<file path="config.mk">
export PLATFORM = asap7
export DESIGN_NAME = hififo_tpc_request
export DESIGN_NICKNAME = d
export VERILOG_FILES = /design/src/rtl/hififo_tpc_request.sv
export SDC_FILE = /design/constraint.sdc
export NUM_CORES = 1
export LEC_CHECK = 0
export BUFFER_PORTS_ARGS = -buffer_cell BUFx2_ASAP7_75t_R
export CORE_UTILIZATION = 69
export CORNER = BC
export CTS_BUF_LIST = BUFx8_ASAP7_75t_R
export CTS_CLUSTER_DIAMETER = 30
export CTS_CLUSTER_SIZE = 20
export DETAILED_ROUTE_END_ITERATION = 10
export MAX_ROUTING_LAYER = M5
export PLACE_DENSITY_LB_ADDON = 0.25
export SLEW_MARGIN = 0
export SYNTH_ARGS = -nofsm -noshare
export SYNTH_HDL_FRONTEND = slang
export SYNTH_SLANG_ARGS = --single-unit
</file>
<file path="constraint.sdc">
# times in ps, capacitances in fF
create_clock -name clock -period 1200 [get_ports clock]
set_input_delay 120 -clock clock [delete_from_list [all_inputs] [get_ports clock]]
set_output_delay 120 -clock clock [all_outputs]
set_load 1 [all_outputs]
</file>
<file path="src/rtl/hififo_tpc_request.sv">
// hififo_tpc_request: queues host page addresses and issues one request per page to the TPC FIFO stage
module hififo_tpc_request #(
  parameter int DEPTH_LOG2 = 4,
  parameter int PAGE_WORDS = 512
) (
  input  logic        clock,
  input  logic        reset_n,
  input  logic        pg_valid,
  input  logic [60:0] pg_addr,
  output logic        pg_ready,
  input  logic        abort,
  input  logic [15:0] irq_match,
  output logic        r_valid,
  output logic        r_abort,
  output logic [60:0] r_addr,
  output logic [18:0] r_count,
  input  logic        r_ready,
  output logic        irq,
  output logic [31:0] status
);
  localparam int OFS = $clog2(PAGE_WORDS);
  typedef enum logic [1:0] {IDLE, ISSUE, SETTLE, WAIT} state_t;
  state_t state;
  logic [60:0] mem [2**DEPTH_LOG2];
  logic [DEPTH_LOG2:0] wptr, rptr, fill;
  logic [15:0] done_count;
  logic err, push, aligned;
  assign fill = wptr - rptr;
  assign pg_ready = fill != (DEPTH_LOG2+1)'(2**DEPTH_LOG2);
  assign push = pg_valid && pg_ready && !abort;
  assign aligned = pg_addr[OFS-1:0] == '0;
  assign r_count = 19'(PAGE_WORDS);
  assign status = {err, state != IDLE, 6'd0, 8'(fill), done_count};
  always_ff @(posedge clock)
    if (push && aligned) mem[wptr[DEPTH_LOG2-1:0]] <= pg_addr;
  // abort outranks everything, so a pop or completion in the abort cycle is lost
  always_ff @(posedge clock or negedge reset_n)
    if (!reset_n) begin
      state <= IDLE;
      r_valid <= 1'b0;
      r_abort <= 1'b0;
      r_addr <= '0;
      irq <= 1'b0;
      wptr <= '0;
      rptr <= '0;
      done_count <= '0;
      err <= 1'b0;
    end else if (abort) begin
      state <= IDLE;
      r_valid <= 1'b0;
      r_abort <= 1'b1;
      irq <= 1'b0;
      wptr <= '0;
      rptr <= '0;
      done_count <= '0;
      err <= 1'b0;
    end else begin
      r_valid <= 1'b0;
      r_abort <= 1'b0;
      irq <= 1'b0;
      if (push) begin
        if (aligned) wptr <= wptr + 1'b1;
        else err <= 1'b1;
      end
      case (state)
        IDLE:
          if (fill != '0 && r_ready) begin
            state <= ISSUE;
            r_valid <= 1'b1;
            r_addr <= mem[rptr[DEPTH_LOG2-1:0]];
          end
        ISSUE: begin
          rptr <= rptr + 1'b1;
          state <= SETTLE;
        end
        SETTLE: state <= WAIT;
        WAIT:
          if (r_ready) begin
            done_count <= done_count + 16'd1;
            irq <= irq_match != 16'd0 && done_count + 16'd1 == irq_match;
            state <= IDLE;
          end
        default: state <= IDLE;
      endcase
    end
endmodule

</file>
<file path="asap7_excerpts/config.mk">
# Excerpt of asap7/config.mk
# A value set with ?= is a default, which the design's own settings replace.
export DONT_USE_CELLS          = *x1p*_ASAP7* *xp*_ASAP7*
export DONT_USE_CELLS          += SDF* ICG*
export IO_PLACER_H             ?= M4
export IO_PLACER_V             ?= M5
export PLACE_DENSITY ?= 0.60
export MIN_ROUTING_LAYER       ?= M2
export MIN_CLK_ROUTING_LAYER   ?= M4
export MAX_ROUTING_LAYER       ?= M7
</file>
<file path="asap7_excerpts/tech.lef">
# Excerpt of asap7/lef/asap7_tech_1x_201209.lef
LAYER M2
  TYPE ROUTING ;
  DIRECTION HORIZONTAL ;
  WIDTH 0.018 ;
  PITCH 0.045 0.036 ;
END M2
LAYER M3
  TYPE ROUTING ;
  DIRECTION VERTICAL ;
  PITCH 0.036 ;
  WIDTH 0.018 ;
END M3
LAYER M4
  TYPE ROUTING ;
  DIRECTION HORIZONTAL ;
  PITCH 0.048 ;
  WIDTH 0.024 ;
END M4
LAYER M5
  TYPE ROUTING ;
  DIRECTION VERTICAL ;
  PITCH 0.048 ;
  WIDTH 0.024 ;
END M5
LAYER M6
  TYPE ROUTING ;
  DIRECTION HORIZONTAL ;
  PITCH 0.064 ;
  WIDTH 0.032 ;
END M6
LAYER M7
  TYPE ROUTING ;
  DIRECTION VERTICAL ;
  PITCH 0.064 ;
  WIDTH 0.032 ;
  TYPE ROUTING ;
  DIRECTION VERTICAL ;
END M7
# Excerpt of asap7/lef/asap7sc7p5t_28_R_1x_220121a.lef
SITE asap7sc7p5t
  CLASS CORE ;
  SIZE 0.054 BY 0.270 ;
END asap7sc7p5t
</file>
<file path="asap7_excerpts/setRC.tcl">
# Excerpt of asap7/setRC.tcl
# Resistance in kohm and capacitance in fF, per um of wire. Final timing uses extracted values instead.
set_layer_rc -layer M2 -resistance 4.62311E-02 -capacitance 1.84542E-01
set_layer_rc -layer M3 -resistance 3.63251E-02 -capacitance 1.53955E-01
set_layer_rc -layer M4 -resistance 2.03083E-02 -capacitance 1.89434E-01
set_layer_rc -layer M5 -resistance 1.93005E-02 -capacitance 1.71593E-01
set_layer_rc -layer M6 -resistance 1.18619E-02 -capacitance 1.76146E-01
set_layer_rc -layer M7 -resistance 1.25311E-02 -capacitance 1.47030E-01
set_wire_rc -signal -resistance 3.23151E-02 -capacitance 1.73323E-01
set_wire_rc -clock -resistance 5.13971E-02 -capacitance 1.44549E-01
</file>
<file path="asap7_excerpts/cells.lib">
/* Excerpt of the cell library that the flow read, with its values unchanged. Cells: for some kinds
   of gate, the type with the most instances after synthesis of run 1. Some cells of the worst setup
   path after synthesis of run 1 are included. Delay tables are given for some arcs of that path.
   Units and nominal conditions, the same in each file, are given once. Other cells, attributes and
   tables are omitted. */
/* asap7/lib/NLDM/asap7sc7p5t_INVBUF_RVT_FF_nldm_220122.lib.gz */
library (asap7sc7p5t_INVBUF_RVT_FF_nldm_211120) {
  delay_model : table_lookup;
  capacitive_load_unit (1,ff);
  leakage_power_unit : "1pW";
  time_unit : "1ps";
  voltage_unit : "1V";
  nom_temperature : 0;
  nom_voltage : 0.77;
  operating_conditions (PVT_0P77V_0C) {
    process : 1;
    temperature : 0;
    voltage : 0.77;
  }
  lu_table_template (delay_template_7x7_x1) {
    variable_1 : input_net_transition;
    variable_2 : total_output_net_capacitance;
  }
  cell (BUFx2_ASAP7_75t_R) {
    area : 0.0729;
    leakage_power () {
      value : 86.9786;
    }
    pin (Y) {
      direction : output;
      function : "A";
      max_capacitance : 92.16;
    }
    pin (A) {
      direction : input;
      capacitance : 0.577042;
      rise_capacitance : 0.577042;
      fall_capacitance : 0.576706;
    }
  }
  cell (BUFx6f_ASAP7_75t_R) {
    area : 0.1458;
    pin (Y) {
      direction : output;
      function : "A";
      max_capacitance : 184.32;
      timing () {
        related_pin : "A";
        timing_sense : positive_unate;
        timing_type : combinational;
        cell_rise (delay_template_7x7_x1) {
          index_1 ("5, 10, 20, 40, 80, 160, 320");
          index_2 ("2.88, 5.76, 11.52, 23.04, 46.08, 92.16, 184.32");
          values ( \
            "11.1796, 12.8783, 15.8158, 21.211, 31.6714, 52.4367, 93.878", \
            "12.7552, 14.4453, 17.3573, 22.7503, 33.1754, 54.0266, 95.4381", \
            "15.2904, 17.0001, 19.9247, 25.3504, 35.7968, 56.5456, 97.9057", \
            "18.7636, 20.5212, 23.5191, 28.9429, 39.4394, 60.216, 101.649", \
            "23.2679, 25.1298, 28.2278, 33.6601, 44.03, 64.9119, 106.453", \
            "28.7549, 30.8306, 34.1025, 39.6278, 50.11, 70.8639, 112.367", \
            "34.8474, 37.2272, 40.9109, 46.8083, 57.3144, 77.7961, 119.399" \
          );
        }
      }
    }
    pin (A) {
      direction : input;
      capacitance : 1.33316;
      rise_capacitance : 1.33316;
      fall_capacitance : 1.32962;
    }
  }
  cell (INVx1_ASAP7_75t_R) {
    area : 0.04374;
    leakage_power () {
      value : 32.6162;
    }
    pin (Y) {
      direction : output;
      function : "!A";
      max_capacitance : 46.08;
    }
    pin (A) {
      direction : input;
      capacitance : 0.683716;
      rise_capacitance : 0.683678;
      fall_capacitance : 0.683716;
    }
  }
}
/* asap7/lib/NLDM/asap7sc7p5t_OA_RVT_FF_nldm_211120.lib.gz */
library (asap7sc7p5t_OA_RVT_FF_nldm_211120) {
  cell (OA21x2_ASAP7_75t_R) {
    area : 0.10206;
    leakage_power () {
      value : 118.393;
    }
    pin (Y) {
      direction : output;
      function : "(A1 * B) + (A2 * B)";
      max_capacitance : 92.16;
    }
    pin (A1) {
      direction : input;
      capacitance : 0.618357;
      rise_capacitance : 0.61012;
      fall_capacitance : 0.618357;
    }
    pin (A2) {
      direction : input;
      capacitance : 0.64849;
      rise_capacitance : 0.64849;
      fall_capacitance : 0.648421;
    }
    pin (B) {
      direction : input;
      capacitance : 0.636321;
      rise_capacitance : 0.636321;
      fall_capacitance : 0.629252;
    }
  }
}
/* asap7/lib/NLDM/asap7sc7p5t_SIMPLE_RVT_FF_nldm_211120.lib.gz */
library (asap7sc7p5t_SIMPLE_RVT_FF_nldm_250407) {
  lu_table_template (delay_template_7x7) {
    variable_1 : input_net_transition;
    variable_2 : total_output_net_capacitance;
  }
  cell (AND2x2_ASAP7_75t_R) {
    area : 0.08748;
    pin (Y) {
      direction : output;
      function : "(A * B)";
      max_capacitance : 92.16;
      timing () {
        related_pin : "A";
        timing_sense : positive_unate;
        timing_type : combinational;
        cell_fall (delay_template_7x7) {
          index_1 ("5, 10, 20, 40, 80, 160, 320");
          index_2 ("1.44, 2.88, 5.76, 11.52, 23.04, 46.08, 92.16");
          values ( \
            "14.7889, 17.0451, 20.8803, 27.86, 41.3652, 68.1907, 121.715", \
            "16.4898, 18.7461, 22.5859, 29.5735, 43.0813, 69.8785, 123.438", \
            "19.8157, 22.0731, 25.917, 32.9184, 46.4411, 73.2667, 126.787", \
            "25.0816, 27.4386, 31.3662, 38.4146, 51.9648, 78.7589, 132.277", \
            "32.54, 35.0937, 39.1746, 46.3279, 59.9448, 86.7175, 140.217", \
            "43.3031, 46.1448, 50.5439, 57.8752, 71.442, 98.2539, 151.8", \
            "59.4116, 62.6412, 67.507, 75.2738, 89.032, 115.719, 169.205" \
          );
        }
      }
    }
    pin (A) {
      direction : input;
      capacitance : 0.565527;
      rise_capacitance : 0.565527;
      fall_capacitance : 0.554236;
    }
    pin (B) {
      direction : input;
      capacitance : 0.577011;
      rise_capacitance : 0.576139;
      fall_capacitance : 0.577011;
    }
  }
  cell (NAND2x1_ASAP7_75t_R) {
    area : 0.08748;
    cell_leakage_power : 73.0228;
    leakage_power () {
      value : 73.0228;
    }
    pin (Y) {
      direction : output;
      function : "(!A) + (!B)";
      max_capacitance : 46.08;
    }
    pin (A) {
      direction : input;
      capacitance : 1.07898;
      rise_capacitance : 1.07898;
      fall_capacitance : 1.04531;
    }
    pin (B) {
      direction : input;
      capacitance : 1.08055;
      rise_capacitance : 1.07894;
      fall_capacitance : 1.08055;
    }
  }
  cell (OR2x2_ASAP7_75t_R) {
    area : 0.08748;
    pin (Y) {
      direction : output;
      function : "(A) + (B)";
      max_capacitance : 92.16;
      timing () {
        related_pin : "B";
        timing_sense : positive_unate;
        timing_type : combinational;
        cell_fall (delay_template_7x7) {
          index_1 ("5, 10, 20, 40, 80, 160, 320");
          index_2 ("1.44, 2.88, 5.76, 11.52, 23.04, 46.08, 92.16");
          values ( \
            "16.225, 18.6723, 22.7741, 29.9902, 43.6245, 70.4818, 124.008", \
            "17.7157, 20.1673, 24.2669, 31.485, 45.1278, 71.9987, 125.53", \
            "20.7449, 23.1828, 27.2918, 34.5244, 48.1613, 75.0262, 128.562", \
            "25.3558, 27.8826, 32.067, 39.4018, 53.0628, 79.912, 133.431", \
            "31.7211, 34.3749, 38.662, 46.0449, 59.873, 86.7579, 140.292", \
            "40.5492, 43.4688, 47.965, 55.4839, 69.2089, 96.2105, 149.902", \
            "53.1257, 56.3535, 61.3534, 69.1992, 83.0302, 109.82, 163.451" \
          );
        }
      }
    }
    pin (A) {
      direction : input;
      capacitance : 0.574119;
      rise_capacitance : 0.561511;
      fall_capacitance : 0.574119;
    }
    pin (B) {
      direction : input;
      capacitance : 0.572042;
      rise_capacitance : 0.572042;
      fall_capacitance : 0.571471;
    }
  }
}
/* asap7/lib/NLDM/asap7sc7p5t_SEQ_RVT_FF_nldm_220123.lib */
library (asap7sc7p5t_SEQ_RVT_FF_nldm_220123) {
  cell (DFFHQNx1_ASAP7_75t_R) {
    area : 0.2916;
    leakage_power () {
      value : 150.698;
    }
    pin (QN) {
      direction : output;
      function : "IQN";
      max_capacitance : 46.08;
    }
    pin (CLK) {
      direction : input;
      capacitance : 0.52201;
      rise_capacitance : 0.517449;
      fall_capacitance : 0.52201;
    }
    pin (D) {
      direction : input;
      capacitance : 0.62135;
      rise_capacitance : 0.62135;
      fall_capacitance : 0.619256;
    }
    ff (IQN,IQNN) {
      clocked_on : "CLK";
      next_state : "!D";
    }
  }
}
</file>
Use of the excerpt's cells after synthesis of run 1 --
Cells by type:
- NAND2x1 | count 1231, area 107.688 µm²
- DFFHQNx1 | count 976, area 284.602 µm²
- OA21x2 | count 794, area 81.036 µm²
- INVx1 | count 592, area 25.894 µm²
- BUFx2 | count 422, area 30.764 µm²
- AND2x2 | count 94, area 8.223 µm²
- BUFx6f | count 22, area 3.208 µm²
- OR2x2 | count 10, area 0.875 µm²
- other types (30) | count 1538, area 180.121 µm²
- all cells | count 5679, area 722.410 µm²

Slew, load and delay along the worst setup path after synthesis of run 1 --
No wires, ideal clock.
Start of the path: kind register to register, clock arrival at the launching flip-flop 0.0 ps
Arcs:
- DFFASRHQNx1 | timing arc CLK->QN, edge in and out rise->rise, slew at the input 0.0 ps, fanout 1, load capacitance 0.69 fF, cell delay 35.3 ps, arrival at the output 35.3 ps
- BUFx3 | timing arc A->Y, edge in and out rise->rise, slew at the input 13.3 ps, fanout 7, load capacitance 4.38 fF, cell delay 17.2 ps, arrival at the output 52.5 ps
- BUFx2 | timing arc A->Y, edge in and out rise->rise, slew at the input 12.1 ps, fanout 10, load capacitance 5.77 fF, cell delay 21.4 ps, arrival at the output 73.8 ps
- BUFx2 | timing arc A->Y, edge in and out rise->rise, slew at the input 20.0 ps, fanout 10, load capacitance 5.77 fF, cell delay 23.5 ps, arrival at the output 97.4 ps
- BUFx2 | timing arc A->Y, edge in and out rise->rise, slew at the input 20.2 ps, fanout 10, load capacitance 5.51 fF, cell delay 23.2 ps, arrival at the output 120.5 ps
- INVx1 | timing arc A->Y, edge in and out rise->fall, slew at the input 19.5 ps, fanout 2, load capacitance 1.19 fF, cell delay 9.1 ps, arrival at the output 129.6 ps
- AND2x2 | timing arc A->Y, edge in and out fall->fall, slew at the input 10.8 ps, fanout 1, load capacitance 1.65 fF, cell delay 17.1 ps, arrival at the output 146.7 ps
- FAx1 | timing arc CI->CON, edge in and out fall->rise, slew at the input 7.8 ps, fanout 1, load capacitance 0.68 fF, cell delay 14.1 ps, arrival at the output 160.8 ps
- INVx1 | timing arc A->Y, edge in and out rise->fall, slew at the input 26.6 ps, fanout 1, load capacitance 1.65 fF, cell delay 11.8 ps, arrival at the output 172.6 ps
- FAx1 | timing arc CI->CON, edge in and out fall->rise, slew at the input 14.4 ps, fanout 1, load capacitance 0.68 fF, cell delay 16.0 ps, arrival at the output 188.6 ps
- INVx1 | timing arc A->Y, edge in and out rise->fall, slew at the input 27.2 ps, fanout 1, load capacitance 1.65 fF, cell delay 11.9 ps, arrival at the output 200.5 ps
- FAx1 | timing arc CI->SN, edge in and out fall->fall, slew at the input 14.5 ps, fanout 2, load capacitance 1.57 fF, cell delay 39.8 ps, arrival at the output 240.3 ps
- OR2x2 | timing arc B->Y, edge in and out fall->fall, slew at the input 32.2 ps, fanout 2, load capacitance 2.00 fF, cell delay 24.5 ps, arrival at the output 264.8 ps
- NOR3x1 | timing arc C->Y, edge in and out fall->rise, slew at the input 10.1 ps, fanout 2, load capacitance 2.02 fF, cell delay 13.3 ps, arrival at the output 278.2 ps
- AO211x2 | timing arc A2->Y, edge in and out rise->rise, slew at the input 18.7 ps, fanout 8, load capacitance 5.86 fF, cell delay 30.2 ps, arrival at the output 308.4 ps
- BUFx6f | timing arc A->Y, edge in and out rise->rise, slew at the input 22.3 ps, fanout 10, load capacitance 8.28 fF, cell delay 18.7 ps, arrival at the output 327.1 ps
- BUFx6f | timing arc A->Y, edge in and out rise->rise, slew at the input 12.0 ps, fanout 10, load capacitance 7.92 fF, cell delay 16.1 ps, arrival at the output 343.2 ps
- NOR2x1 | timing arc A->Y, edge in and out rise->fall, slew at the input 11.4 ps, fanout 5, load capacitance 3.29 fF, cell delay 15.1 ps, arrival at the output 358.3 ps
- NAND2x1 | timing arc A->Y, edge in and out fall->rise, slew at the input 21.0 ps, fanout 7, load capacitance 4.76 fF, cell delay 24.1 ps, arrival at the output 382.4 ps
- BUFx3 | timing arc A->Y, edge in and out rise->rise, slew at the input 34.9 ps, fanout 10, load capacitance 6.48 fF, cell delay 23.8 ps, arrival at the output 406.2 ps
- OA21x2 | timing arc A2->Y, edge in and out rise->rise, slew at the input 16.7 ps, fanout 1, load capacitance 0.62 fF, cell delay 17.0 ps, arrival at the output 423.2 ps
End of the path: data arrival time 423.2 ps, data required time 1185.0 ps, path slack 761.8 ps

==> results of run 1 <==
[registers in the layout, summed over array words and instances, names as in the netlist]
name        flops
rptr            5
r_abort         1
r_valid         1
mem           976
err             1
r_addr         61
done_count     16
state           2
irq             1
wptr            5
[report_power, final]
part | total (mW) | switching (mW) | internal [mW] | leakage, nW
Clock | 0.648 | 0.414 | 0.234 | 9.76
Combinational | 0.656 | 0.358 | 0.298 | 367
Sequential | 1.35 | 0.00872 | 1.35 | 139
Total | 2.66 | 0.781 | 1.88 | 516
[worst max-delay path: stages, from the launching register on]
cell and delay, ps:
DFFASRHQNx1 44, BUFx6f 46, INVx1 21, AND2x2 23, FAx1 15, INVx1 14
FAx1 18, INVx1 15, FAx1 20, XOR2x2 36, XNOR2x2 30, AO211x2 39
OR3x4 85, BUFx3 55, NAND2x1 22, OA21x2 18
[synthesized netlist by cell type, types with 2 or more instances]
library cell | n | area [um^2]
NAND2x1 | 1231 | 108
DFFHQNx1 | 976 | 285
OA21x2 | 794 | 81.0
INVx1 | 592 | 25.9
OA211x2 | 493 | 57.5
BUFx2 | 422 | 30.8
OR3x1 | 339 | 29.7
AND3x1 | 246 | 21.5
AO21x1 | 120 | 10.5
AND2x2 | 94 | 8.22
DFFASRHQNx1 | 93 | 35.3
NOR2x1 | 86 | 7.52
BUFx3 | 81 | 7.09
BUFx6f | 22 | 3.21
XNOR2x2 | 18 | 2.89
OR4x1 | 14 | 1.43
XOR2x2 | 13 | 2.08
OR2x2 | 10 | 0.875
AND4x1 | 4 | 0.408
OAI21x1 | 4 | 0.467
OR5x1 | 4 | 0.467
AOI21x1 | 3 | 0.350
FAx1 | 3 | 0.612
AO32x1 | 2 | 0.233
BUFx4f | 2 | 0.233
[routing by layer]
layer  vias to the layer above  global-route usage, %
M1                       18100                      -
M2                       26500                   35.2
M3                        2937                   30.2
M4                         246                   2.05
M5                           0                   2.08
M6                           0                      -
M7                           -                      -
[final cells by class]
type,instances,area [um^2],share of cell area (%)
clock inverters,26,1.49,0.205
tie cells,121,5.29,0.731
well taps,298,8.69,1.20
multi-input cells,3488,336,46.4
clock buffers,60,10.5,1.45
flip-flops and latches,1069,320,44.2
inverters,592,26.0,3.59
repair buffers,205,16.3,2.25
[how the worst max path moves through the flow]
stage / end / slack, ps / cells after the start
finish: mem[10][58]$_DFFE_PP_ / 579 / 15
global route: mem[10][58]$_DFFE_PP_ / 572 / 15
CTS: mem[13][24]$_DFFE_PP_ / 624 / 14
detailed placement: mem[13][23]$_DFFE_PP_ / 623 / 14
global placement: mem[10][58]$_DFFE_PP_ / 620 / 15
floorplan: mem[14][10]$_DFFE_PP_ / 762 / 20
[stage by stage]
stage                     worst slack, ps  area, um^2  utilization [%]  hold slack (ps)
after floorplan                       762         728                -             36.2
after global placement                620         712             68.6             37.3
after detailed placement              623         712             68.6             37.3
after CTS                             624         724             69.8             37.8
after global routing                  572         724             69.8             38.2
final                                 579         724             69.8             37.7
[layout by cell type (no fill, tap or decap), drive strengths merged, types with 2 or more instances in the layout]
cell / n
NAND2: 1232
DFFHQN: 976
OA21: 794
INV: 617
OA211: 493
OR3: 339
BUF: 265
AND3: 246
AO21: 120
AND2: 95
TIEHI: 94
DFFASRHQN: 93
NOR2: 87
TIELO: 27
XNOR2: 18
OR4: 14
XOR2: 13
OR2: 10
OAI21: 4
OR5: 4
AND4: 4
AOI21: 3
FA: 3
AO32: 2
[cells by family (layout without fill, tap and decap cells)]
logic type	count (synthesis)	after routing	share of synthesized area, %
other	2	121	0.0121
and+or+nand+nor	2033	2033	24.7
buffers and inverters	1120	883	9.34
adders and majority gates	3	3	0.0848
xor gates and xnor gates	31	31	0.688
DFF	1069	1069	44.3
AOI/OAI and AO/OA	1421	1421	20.9
==> impl_metrics.json, run 1 <==
{
  "criticalPathCategory": "reg -> reg",
  "ctsResizeCount": 0,
  "grt_start_max_net_pins": 183,
  "wire_per_inst_um": 2.48,
  "routabilityCongestion": 0.589,
  "ys_warns": 1,
  "critical_path_arrival_ps": 687,
  "placementRows": 119,
  "route.m3.wl_um": 7210,
  "detail-route-antenna-nets": 0,
  "pwr_density_cell_nw_per_um2": 3670,
  "synth.ff_latch_count": 1069,
  "grt_use_total_pct": 18.6,
  "timing.critical_path.from_type": "flop",
  "worstRegToRegCells": 15,
  "async_flop_share_pct": 8.70,
  "fillCellCount": 5411,
  "syn-cell-area_um2": 722,
  "timing.max_slew.rel_slack_pct": -2.24,
  "hold_path_startpoint": "mem[12][2]$_DFFE_PP_",
  "max-cap-violations": 0,
  "grt_overflow": 0,
  "cts_max_path_buffers": 3,
  "p_leak_nw": 516,
  "floorplan.core_area_um2": 1040,
  "drtPass1Iterations": 5,
  "critPathLaunch": "rptr[0]$_DFFE_PN0P_",
  "min_delay_worst_endpoint": "mem[12][2]$_DFFE_PP_",
  "htreeDepth": 2,
  "wl_m4_um": 1650,
  "max_slew.worst_pin.slew_ps": 327,
  "final_min_period_over_clock_period_pct": 51.8,
  "drt-vias-per-instance": 8.15,
  "cp_endpoint_kind": "flop",
  "final_layout_size_suffix_gt1_share_pct": 30.9,
  "root_buffer": "BUFx8",
  "fin_setup_tns_ps": 0,
  "worst_r2r_startpoint": "rptr[0]$_DFFE_PN0P_",
  "area_growth_pct": 0.182,
  "rsz0062_at_grt": "no",
  "critical_path_required_ps": 1265,
  "routed.top_layer": "M5",
  "num_antenna_cells": 0,
  "hold_viol_final": 0,
  "port_buffers": 169,
  "tritoncts": "built",
  "start_util_pct": 69.6,
  "ios": 198,
  "synthesized_netlist_cell_count": 5679,
  "die_height_um": 34.4,
  "max_freq_mhz": 1610,
  "path_clk_slew_ps": 17,
  "die_area_um2": 1180,
  "synth_sequential_area_ratio_pct": 44.3,
  "first_global_vias": 41800,
  "m2_length_um": 5380,
  "max-vdd-ir-drop_v": 0.00228,
  "status": "finished with violations",
  "dieWidth_um": 34.4,
  "class_of_the_tightest_hold_or_removal_check": "reg -> reg",
  "fin_total_pwr_mw": 2.66,
  "detail_route.iter0.violations": 1134,
  "skew_ps": 6.41,
  "violations_in_the_final_reports": "slew limit",
  "fin_crit_ps": 621,
  "cts_setup_buffers": 0,
  "number_of_endpoints_failing_setup_at_the_final_stage": 0,
  "cp_max_fo": 112,
  "cts-buffers-inserted": 59,
  "post-place-cells": 5773,
  "clock_network_latency_to_the_later_pin_of_the_worst_skew_pair_ps": 77,
  "final-max-slew-violation-count": 17,
  "final_cell_count_no_fill": 5859,
  "postCtsHoldBufs": 0,
  "synth_cell_types": 38,
  "grt_first_pass_wirelength_um": 22300,
  "postSynth.topFlopCell": "DFFHQNx1",
  "detail_route.wirelength_um": 14500,
  "critical_path.reg2reg.endpoint": "mem[10][58]$_DFFE_PP_",
  "worst_hold_path_depth": 1,
  "final_nets": 5621,
  "total_vias_in_the_final_route": 47800,
  "detail_route.drc_violations": 0,
  "dpl.hpwl_um": 7940,
  "clock_sinks": 1069,
  "r2r_setup_slack_ps": 579,
  "synth_area_per_cell_um2": 0.127
}
No activity file was read; power rests on OpenSTA's default activity.
==> run 2: changes to the inputs <==
--- a/config.mk
+++ b/config.mk
@@ -6,7 +6,7 @@
 export NUM_CORES = 1
 export LEC_CHECK = 0
 export BUFFER_PORTS_ARGS = -buffer_cell BUFx2_ASAP7_75t_R
-export CORE_UTILIZATION = 69
+export CORE_UTILIZATION = 64
 export CORNER = BC
 export CTS_BUF_LIST = BUFx8_ASAP7_75t_R
 export CTS_CLUSTER_DIAMETER = 30
==> constraint.sdc (replaced) <==
# times in ps, capacitances in fF
create_clock -name clock -period 588 [get_ports clock]
set_input_delay 58.8 -clock clock [delete_from_list [all_inputs] [get_ports clock]]
set_output_delay 58.8 -clock clock [all_outputs]
set_load 1 [all_outputs]
==> run 2 against run 1 <==
  * The run now ends clean
  * Highest routed layer unchanged
  * Clock power up 110%
  * Largest cell class unchanged
  * Sequential share of layout area fell by 0.29 points
  * Final area grew 0.65%
  * Fmax grew 17%
  * Largest power group unchanged
  * Register-to-register slack worse by 520 ps
==> impl_metrics.json, run 2 (synthesis gave the netlist of run 1 again) <==
{
  "grt_util_m4_pct": 1.81,
  "criticalPathCategory": "reg -> reg",
  "cts_max_path_buffers": 3,
  "slowest_cell_on_the_critical_path": "NAND2x2",
  "fin_setup_tns_ps": 0,
  "dieWidth_um": 35.6,
  "detail-route-antenna-nets": 0,
  "wire_per_inst_um": 2.52,
  "global_route.usage.m2_pct": 34.7,
  "critPathLaunch": "wptr[0]$_DFFE_PN0P_",
  "routabilityCongestion": 0.597,
  "total_vias_in_the_final_route": 48200,
  "cts_setup_buffers": 0,
  "crit_path_max_incr_delay_ps": 105,
  "dpl.hpwl_um": 8360,
  "max-cap-violations": 0,
  "rsz0062_at_grt": "no",
  "final-max-slew-violation-count": 0,
  "layout.core_utilization_pct": 64.9,
  "pwr_density_cell_nw_per_um2": 7460,
  "ios": 198,
  "num_antenna_cells": 0,
  "max_freq_mhz": 1890,
  "detail_route.wirelength_um": 14900,
  "class_of_the_tightest_hold_or_removal_check": "in -> reg",
  "grt_use_total_pct": 17.9,
  "mostFrequentLayoutCells": "NAND2x1 (1229), DFFHQNx1 (976), OA21x2 (794), INVx1 (612), OA211x2 (493)",
  "m3_usage_pct": 28.2,
  "timing.critical_path.from_type": "flop",
  "max-vdd-ir-drop_v": 0.00398,
  "drt-vias-per-instance": 8.15,
  "htreeDepth": 2,
  "detail_route.drc_violations": 0,
  "max_slew.worst_pin.slew_ps": 299,
  "path_clk_slew_ps": 18,
  "root_buffer": "BUFx8",
  "cts-buffers-inserted": 59,
  "final_min_period_over_clock_period_pct": 90.2,
  "area_growth_pct": 0.836,
  "final_nets": 5659,
  "timing.max_slew.rel_slack_pct": 6.59,
  "skew_ps": 8.16,
  "grt_first_pass_wirelength_um": 22800,
  "chain_of_cells_forming_the_critical_path": "AND2x2 > FAx1 > INVx1 > FAx1 > INVx1 > FAx1 > XOR2x2 > XNOR2x2 > AO211x2 > NOR2x2 > NAND2x2 > AO21x1",
  "p_leak_nw": 524,
  "critical_path_arrival_ps": 595,
  "grt_start_max_net_pins": 161,
  "hold_path_startpoint": "pg_addr[36]",
  "ctsResizeCount": 0,
  "grt.busiest_layer": "M2",
  "clock_sinks": 1069,
  "worst_r2r_startpoint": "wptr[0]$_DFFE_PN0P_",
  "largest_register_ff_count": 976,
  "floorplan.core_area_um2": 1120,
  "first_global_vias": 42200,
  "detail_route.iter0.violations": 1240,
  "cp_endpoint_kind": "flop",
  "die_height_um": 35.6,
  "critical-path-top-cell-by-count": "FAx1",
  "port_buffers": 169,
  "start_util_pct": 64.3,
  "layout.cells.most_common": "NAND2x1",
  "grt_overflow": 0,
  "fin_crit_ps": 530,
  "die_area_um2": 1270,
  "clock_network_latency_to_the_later_pin_of_the_worst_skew_pair_ps": 79,
  "hold_viol_final": 0,
  "number_of_endpoints_failing_setup_at_the_final_stage": 0,
  "tritoncts": "built",
  "status": "completed",
  "cp_max_fo": 52,
  "drtPass1Iterations": 4,
  "final_layout_size_suffix_gt1_share_pct": 31.4,
  "placementRows": 124,
  "critical_path_required_ps": 652
}
run 2: final cells by class:
cell class              instances  area, um^2
flip-flops and latches       1069         320
fillers                      6009         394
clock inverters                28        1.59
inverters                     592        26.0
repair buffers                243        20.7
clock buffers                  59        10.3
tie cells                     121        5.29
well taps                     311        9.07
multi-input cells            3488         336
run 2: critical path, delay by kind of cell (launching register included):
family                   cells  cell delay, ps
buffers and inverters        2              27
adder cells (fa/ha/maj)      3              52
XOR/XNOR                     2              58
flip-flops                   1              61
AND/OR/NAND/NOR              3             190
AO/OA/AOI/OAI                2              80
run 2: metal layers:
metal  vias up  wire [um]  part of all wire (%)
M3        2994       7160                    48
M5           0        361                   2.4
M7           -          0                     0
M1       18200          -                     -
M6           0          0                     0
M4         281       1610                    11
M2       26700       5750                    39
run 2: what timing repair did:
item,4_1_cts,5_1_grt
endpoints found under the setup margin,0,0
hold buffers,5,0
hold endpoints to repair,14,0
run 2: report_power, final:
part / switching [mW] / internal [mW] / total, mW
registers: 0.0181 / 2.75 / 2.76
clock network: 0.856 / 0.471 / 1.33
logic: 0.729 / 0.610 / 1.34
run 2: path summary, 6_finish.rpt:
kind / endpoint / slack (ps) / cells past startpoint
worst max-delay path: mem[13][22]$_DFFE_PP_ / 58 / 12
worst min-delay path: mem[11][36]$_DFFE_PP_ / 9 / 2
worst max register to register: mem[13][22]$_DFFE_PP_ / 58 / 12
worst min register to register: mem[14][8]$_DFFE_PP_ / 38 / 1
max in group asynchronous: r_addr[8]$_DFFE_PN0P_ / 441 / 3
min in group asynchronous: r_addr[38]$_DFFE_PN0P_ / 10 / 2
run 2: per-stage QoR:
| step | instances | hold WS [ps] | total power [mW] | setup slack, ps | instance area [um^2] |
|---|---|---|---|---|---|
| 6_report | 5911 | 9.31 | 5.43 | 57.5 | 728 |
| 5_1_grt | 5911 | 3.30 | 5.55 | 49.2 | 728 |
| 2_1_floorplan | 5798 | 36.2 | 4.06 | 150 | 728 |
| 3_3_place_gp | 5819 | 37.4 | 4.18 | 87.4 | 716 |
| 4_1_cts | 5911 | 2.51 | 5.41 | 81.7 | 728 |
| 3_5_place_dp | 5819 | 37.3 | 4.19 | 85.4 | 716 |
==> run 3: changes to the inputs <==
--- a/config.mk
+++ b/config.mk
@@ -6,7 +6,7 @@
 export NUM_CORES = 1
 export LEC_CHECK = 0
 export BUFFER_PORTS_ARGS = -buffer_cell BUFx2_ASAP7_75t_R
-export CORE_UTILIZATION = 64
+export CORE_UTILIZATION = 57
 export CORNER = BC
 export CTS_BUF_LIST = BUFx8_ASAP7_75t_R
 export CTS_CLUSTER_DIAMETER = 30
==> constraint.sdc (replaced) <==
# times in ps, capacitances in fF
create_clock -name clock -period 470 [get_ports clock]
set_input_delay 0 -clock clock [delete_from_list [all_inputs] [get_ports clock]]
set_output_delay 0 -clock clock [all_outputs]
set_load 1 [all_outputs]
==> run 3 against run 2 <==
  * The run now ends with slew limit, setup timing unresolved
  * Die area up 12%
  * Global-route usage decreased by 0.90 points
  * Hold slack got worse by 1.5 ps
  * Core utilization is 4.6 points lower
  * Routed wire length grew 5.5%
  * Clock skew shrank 1.5 ps
  * Count of clock-buffer cells in the layout unchanged
  * Critical path type unchanged
==> impl_metrics.json, run 3 (synthesis gave the netlist of run 1 again) <==
{
  "status": "finished with violations",
  "violations_in_the_final_reports": "slew limit, setup timing",
  "max-cap-violations": 0,
  "max-vdd-ir-drop_v": 0.00610,
  "placedInstanceArea_um2": 720,
  "start_util_pct": 57.5,
  "wire_per_inst_um": 2.49,
  "final_nets": 6033,
  "criticalPathCategory": "reg -> reg",
  "routabilityCongestion": 0.603,
  "max_slew.worst_pin.slew_ps": 390,
  "clock_network_latency_to_the_later_pin_of_the_worst_skew_pair_ps": 77,
  "pwr_density_cell_nw_per_um2": 9080,
  "first_global_vias": 43700,
  "fin_setup_tns_ps": -367,
  "total_vias_in_the_final_route": 49500,
  "timing.max_slew.rel_slack_pct": -21.7,
  "mostFrequentLayoutCells": "NAND2x1 (1229), DFFHQNx1 (976), OA21x2 (794), INVx1 (613), BUFx2 (517)",
  "layout.cell_area.non_filler_um2": 757,
  "critical_path_arrival_ps": 584,
  "layout.cells.most_common": "NAND2x1",
  "p_leak_nw": 548,
  "largest_register_ff_count": 976,
  "setup_slack_ps": -44.2,
  "drt-vias-per-instance": 7.86,
  "fillCellCount": 6700,
  "number_of_endpoints_failing_setup_at_the_final_stage": 10,
  "detail-route-antenna-nets": 0,
  "final_layout_size_suffix_gt1_share_pct": 35.7,
  "floorplan.core_area_um2": 1260,
  "placementRows": 131,
  "num_antenna_cells": 0,
  "skew_ps": 6.65,
  "critPathLaunch": "rptr[0]$_DFFE_PN0P_",
  "grt_first_pass_wirelength_um": 23800,
  "grt_use_total_pct": 17.0,
  "critical_path_required_ps": 540,
  "timing.critical_path.from_type": "flop",
  "clock_sinks": 1069,
  "cp_max_fo": 117,
  "worstRegToRegCells": 8,
  "dieWidth_um": 37.6,
  "cts-buffers-inserted": 59,
  "hold_viol_final": 0,
  "detail_route.drc_violations": 0,
  "port_buffers": 169,
  "area_growth_pct": 4.83,
  "worst_r2r_startpoint": "rptr[0]$_DFFE_PN0P_",
  "grt_start_max_net_pins": 176,
  "htreeDepth": 2,
  "root_buffer": "BUFx8",
  "max_freq_mhz": 1940,
  "tritoncts": "built",
  "final-max-slew-violation-count": 122,
  "cts_max_path_buffers": 3,
  "path_clk_slew_ps": 19,
  "die_height_um": 37.6,
  "detail_route.iter0.violations": 1082,
  "cp_endpoint_kind": "flop",
  "fin_crit_ps": 514,
  "rsz0062_at_grt": "no",
  "drtPass1Iterations": 4,
  "die_area_um2": 1410,
  "dpl.hpwl_um": 8990,
  "final_min_period_over_clock_period_pct": 109,
  "grt_overflow": 0,
  "detail_route.wirelength_um": 15700,
  "class_of_the_tightest_hold_or_removal_check": "in -> async",
  "ios": 198
}
## run 3: changes by cell type in the layout (fill, tap and decap cells not counted), sizes merged
cell | previous run | this run
INV | 619 | 620
BUF | 302 | 676
## run 3: worst paths after layout
check	endpoint	slack, ps
worst max register to register	r_addr[60]$_DFFE_PN0P_	-44
min in group clock	done_count[13]$_DFFE_PN0P_	8
worst min register to register	mem[0][3]$_DFFE_PP_	38
worst max-delay path	r_addr[60]$_DFFE_PN0P_	-44
max in group asynchronous	r_addr[51]$_DFFE_PN0P_	387
worst min-delay path	done_count[1]$_DFFE_PN0P_	8
## run 3: final cells by class
type / count / area, um^2 / area share [%]
clock buffers: 59 / 10.3 / 1.36
clock inverters: 29 / 1.63 / 0.216
inverters: 592 / 26.0 / 3.43
multi-input cells: 3488 / 336 / 44.3
flip-flops and latches: 1069 / 320 / 42.2
well taps: 328 / 9.56 / 1.26
tie cells: 121 / 5.29 / 0.699
repair buffers: 617 / 49.0 / 6.47
## run 3: per-stage QoR
step	instances	hold WS (ps)	setup WS (ps)	total power, mW	utilization (%)
5_1_grt	6303	3.27	3.16	7.03	60.3
3_3_place_gp	5867	21.4	47.1	5.26	57.3
4_1_cts	6303	0.0550	29.4	6.86	60.3
2_1_floorplan	5798	-16.9	31.8	5.08	-
3_5_place_dp	5867	20.7	44.8	5.27	57.3
6_report	6303	7.79	-44.2	6.88	60.3
## run 3: what timing repair did
| item | CTS | global route |
|---|---|---|
| hold buffers | 348 | 0 |
| endpoints found under the hold margin | 912 | 0 |
| setup endpoints to repair | 0 | 1 |
| gates resized for setup | 0 | 2 |
| setup buffers | 0 | 0 |
## run 3: routing by layer
layer | wire (um) | share of wire [%] | global-route usage, % | vias to the layer above
M7 | 0 | 0 | - | -
M6 | 0 | 0 | - | 0
M5 | 375 | 2.4 | 2.22 | 0
M4 | 1430 | 9.1 | 1.78 | 252
M3 | 7710 | 49 | 27.3 | 2709
M2 | 6180 | 39 | 32.3 | 27600
M1 | - | - | - | 18900
## run 3: power breakdown
group	leakage (nW)	internal (mW)	switching, mW
combinational	399	0.823	0.937
clock	9.67	0.590	1.07
sequential	139	3.43	0.0231
total	548	4.85	2.03
## run 3: critical path, cell delays in order (launching register included)
cell	delay [ps]
DFFASRHQNx1	48
BUFx6f	41
BUFx6f	41
BUFx3	90
OA211x2	50
OR3x1	24
AND3x1	14
OR3x1	28
OA21x2	17
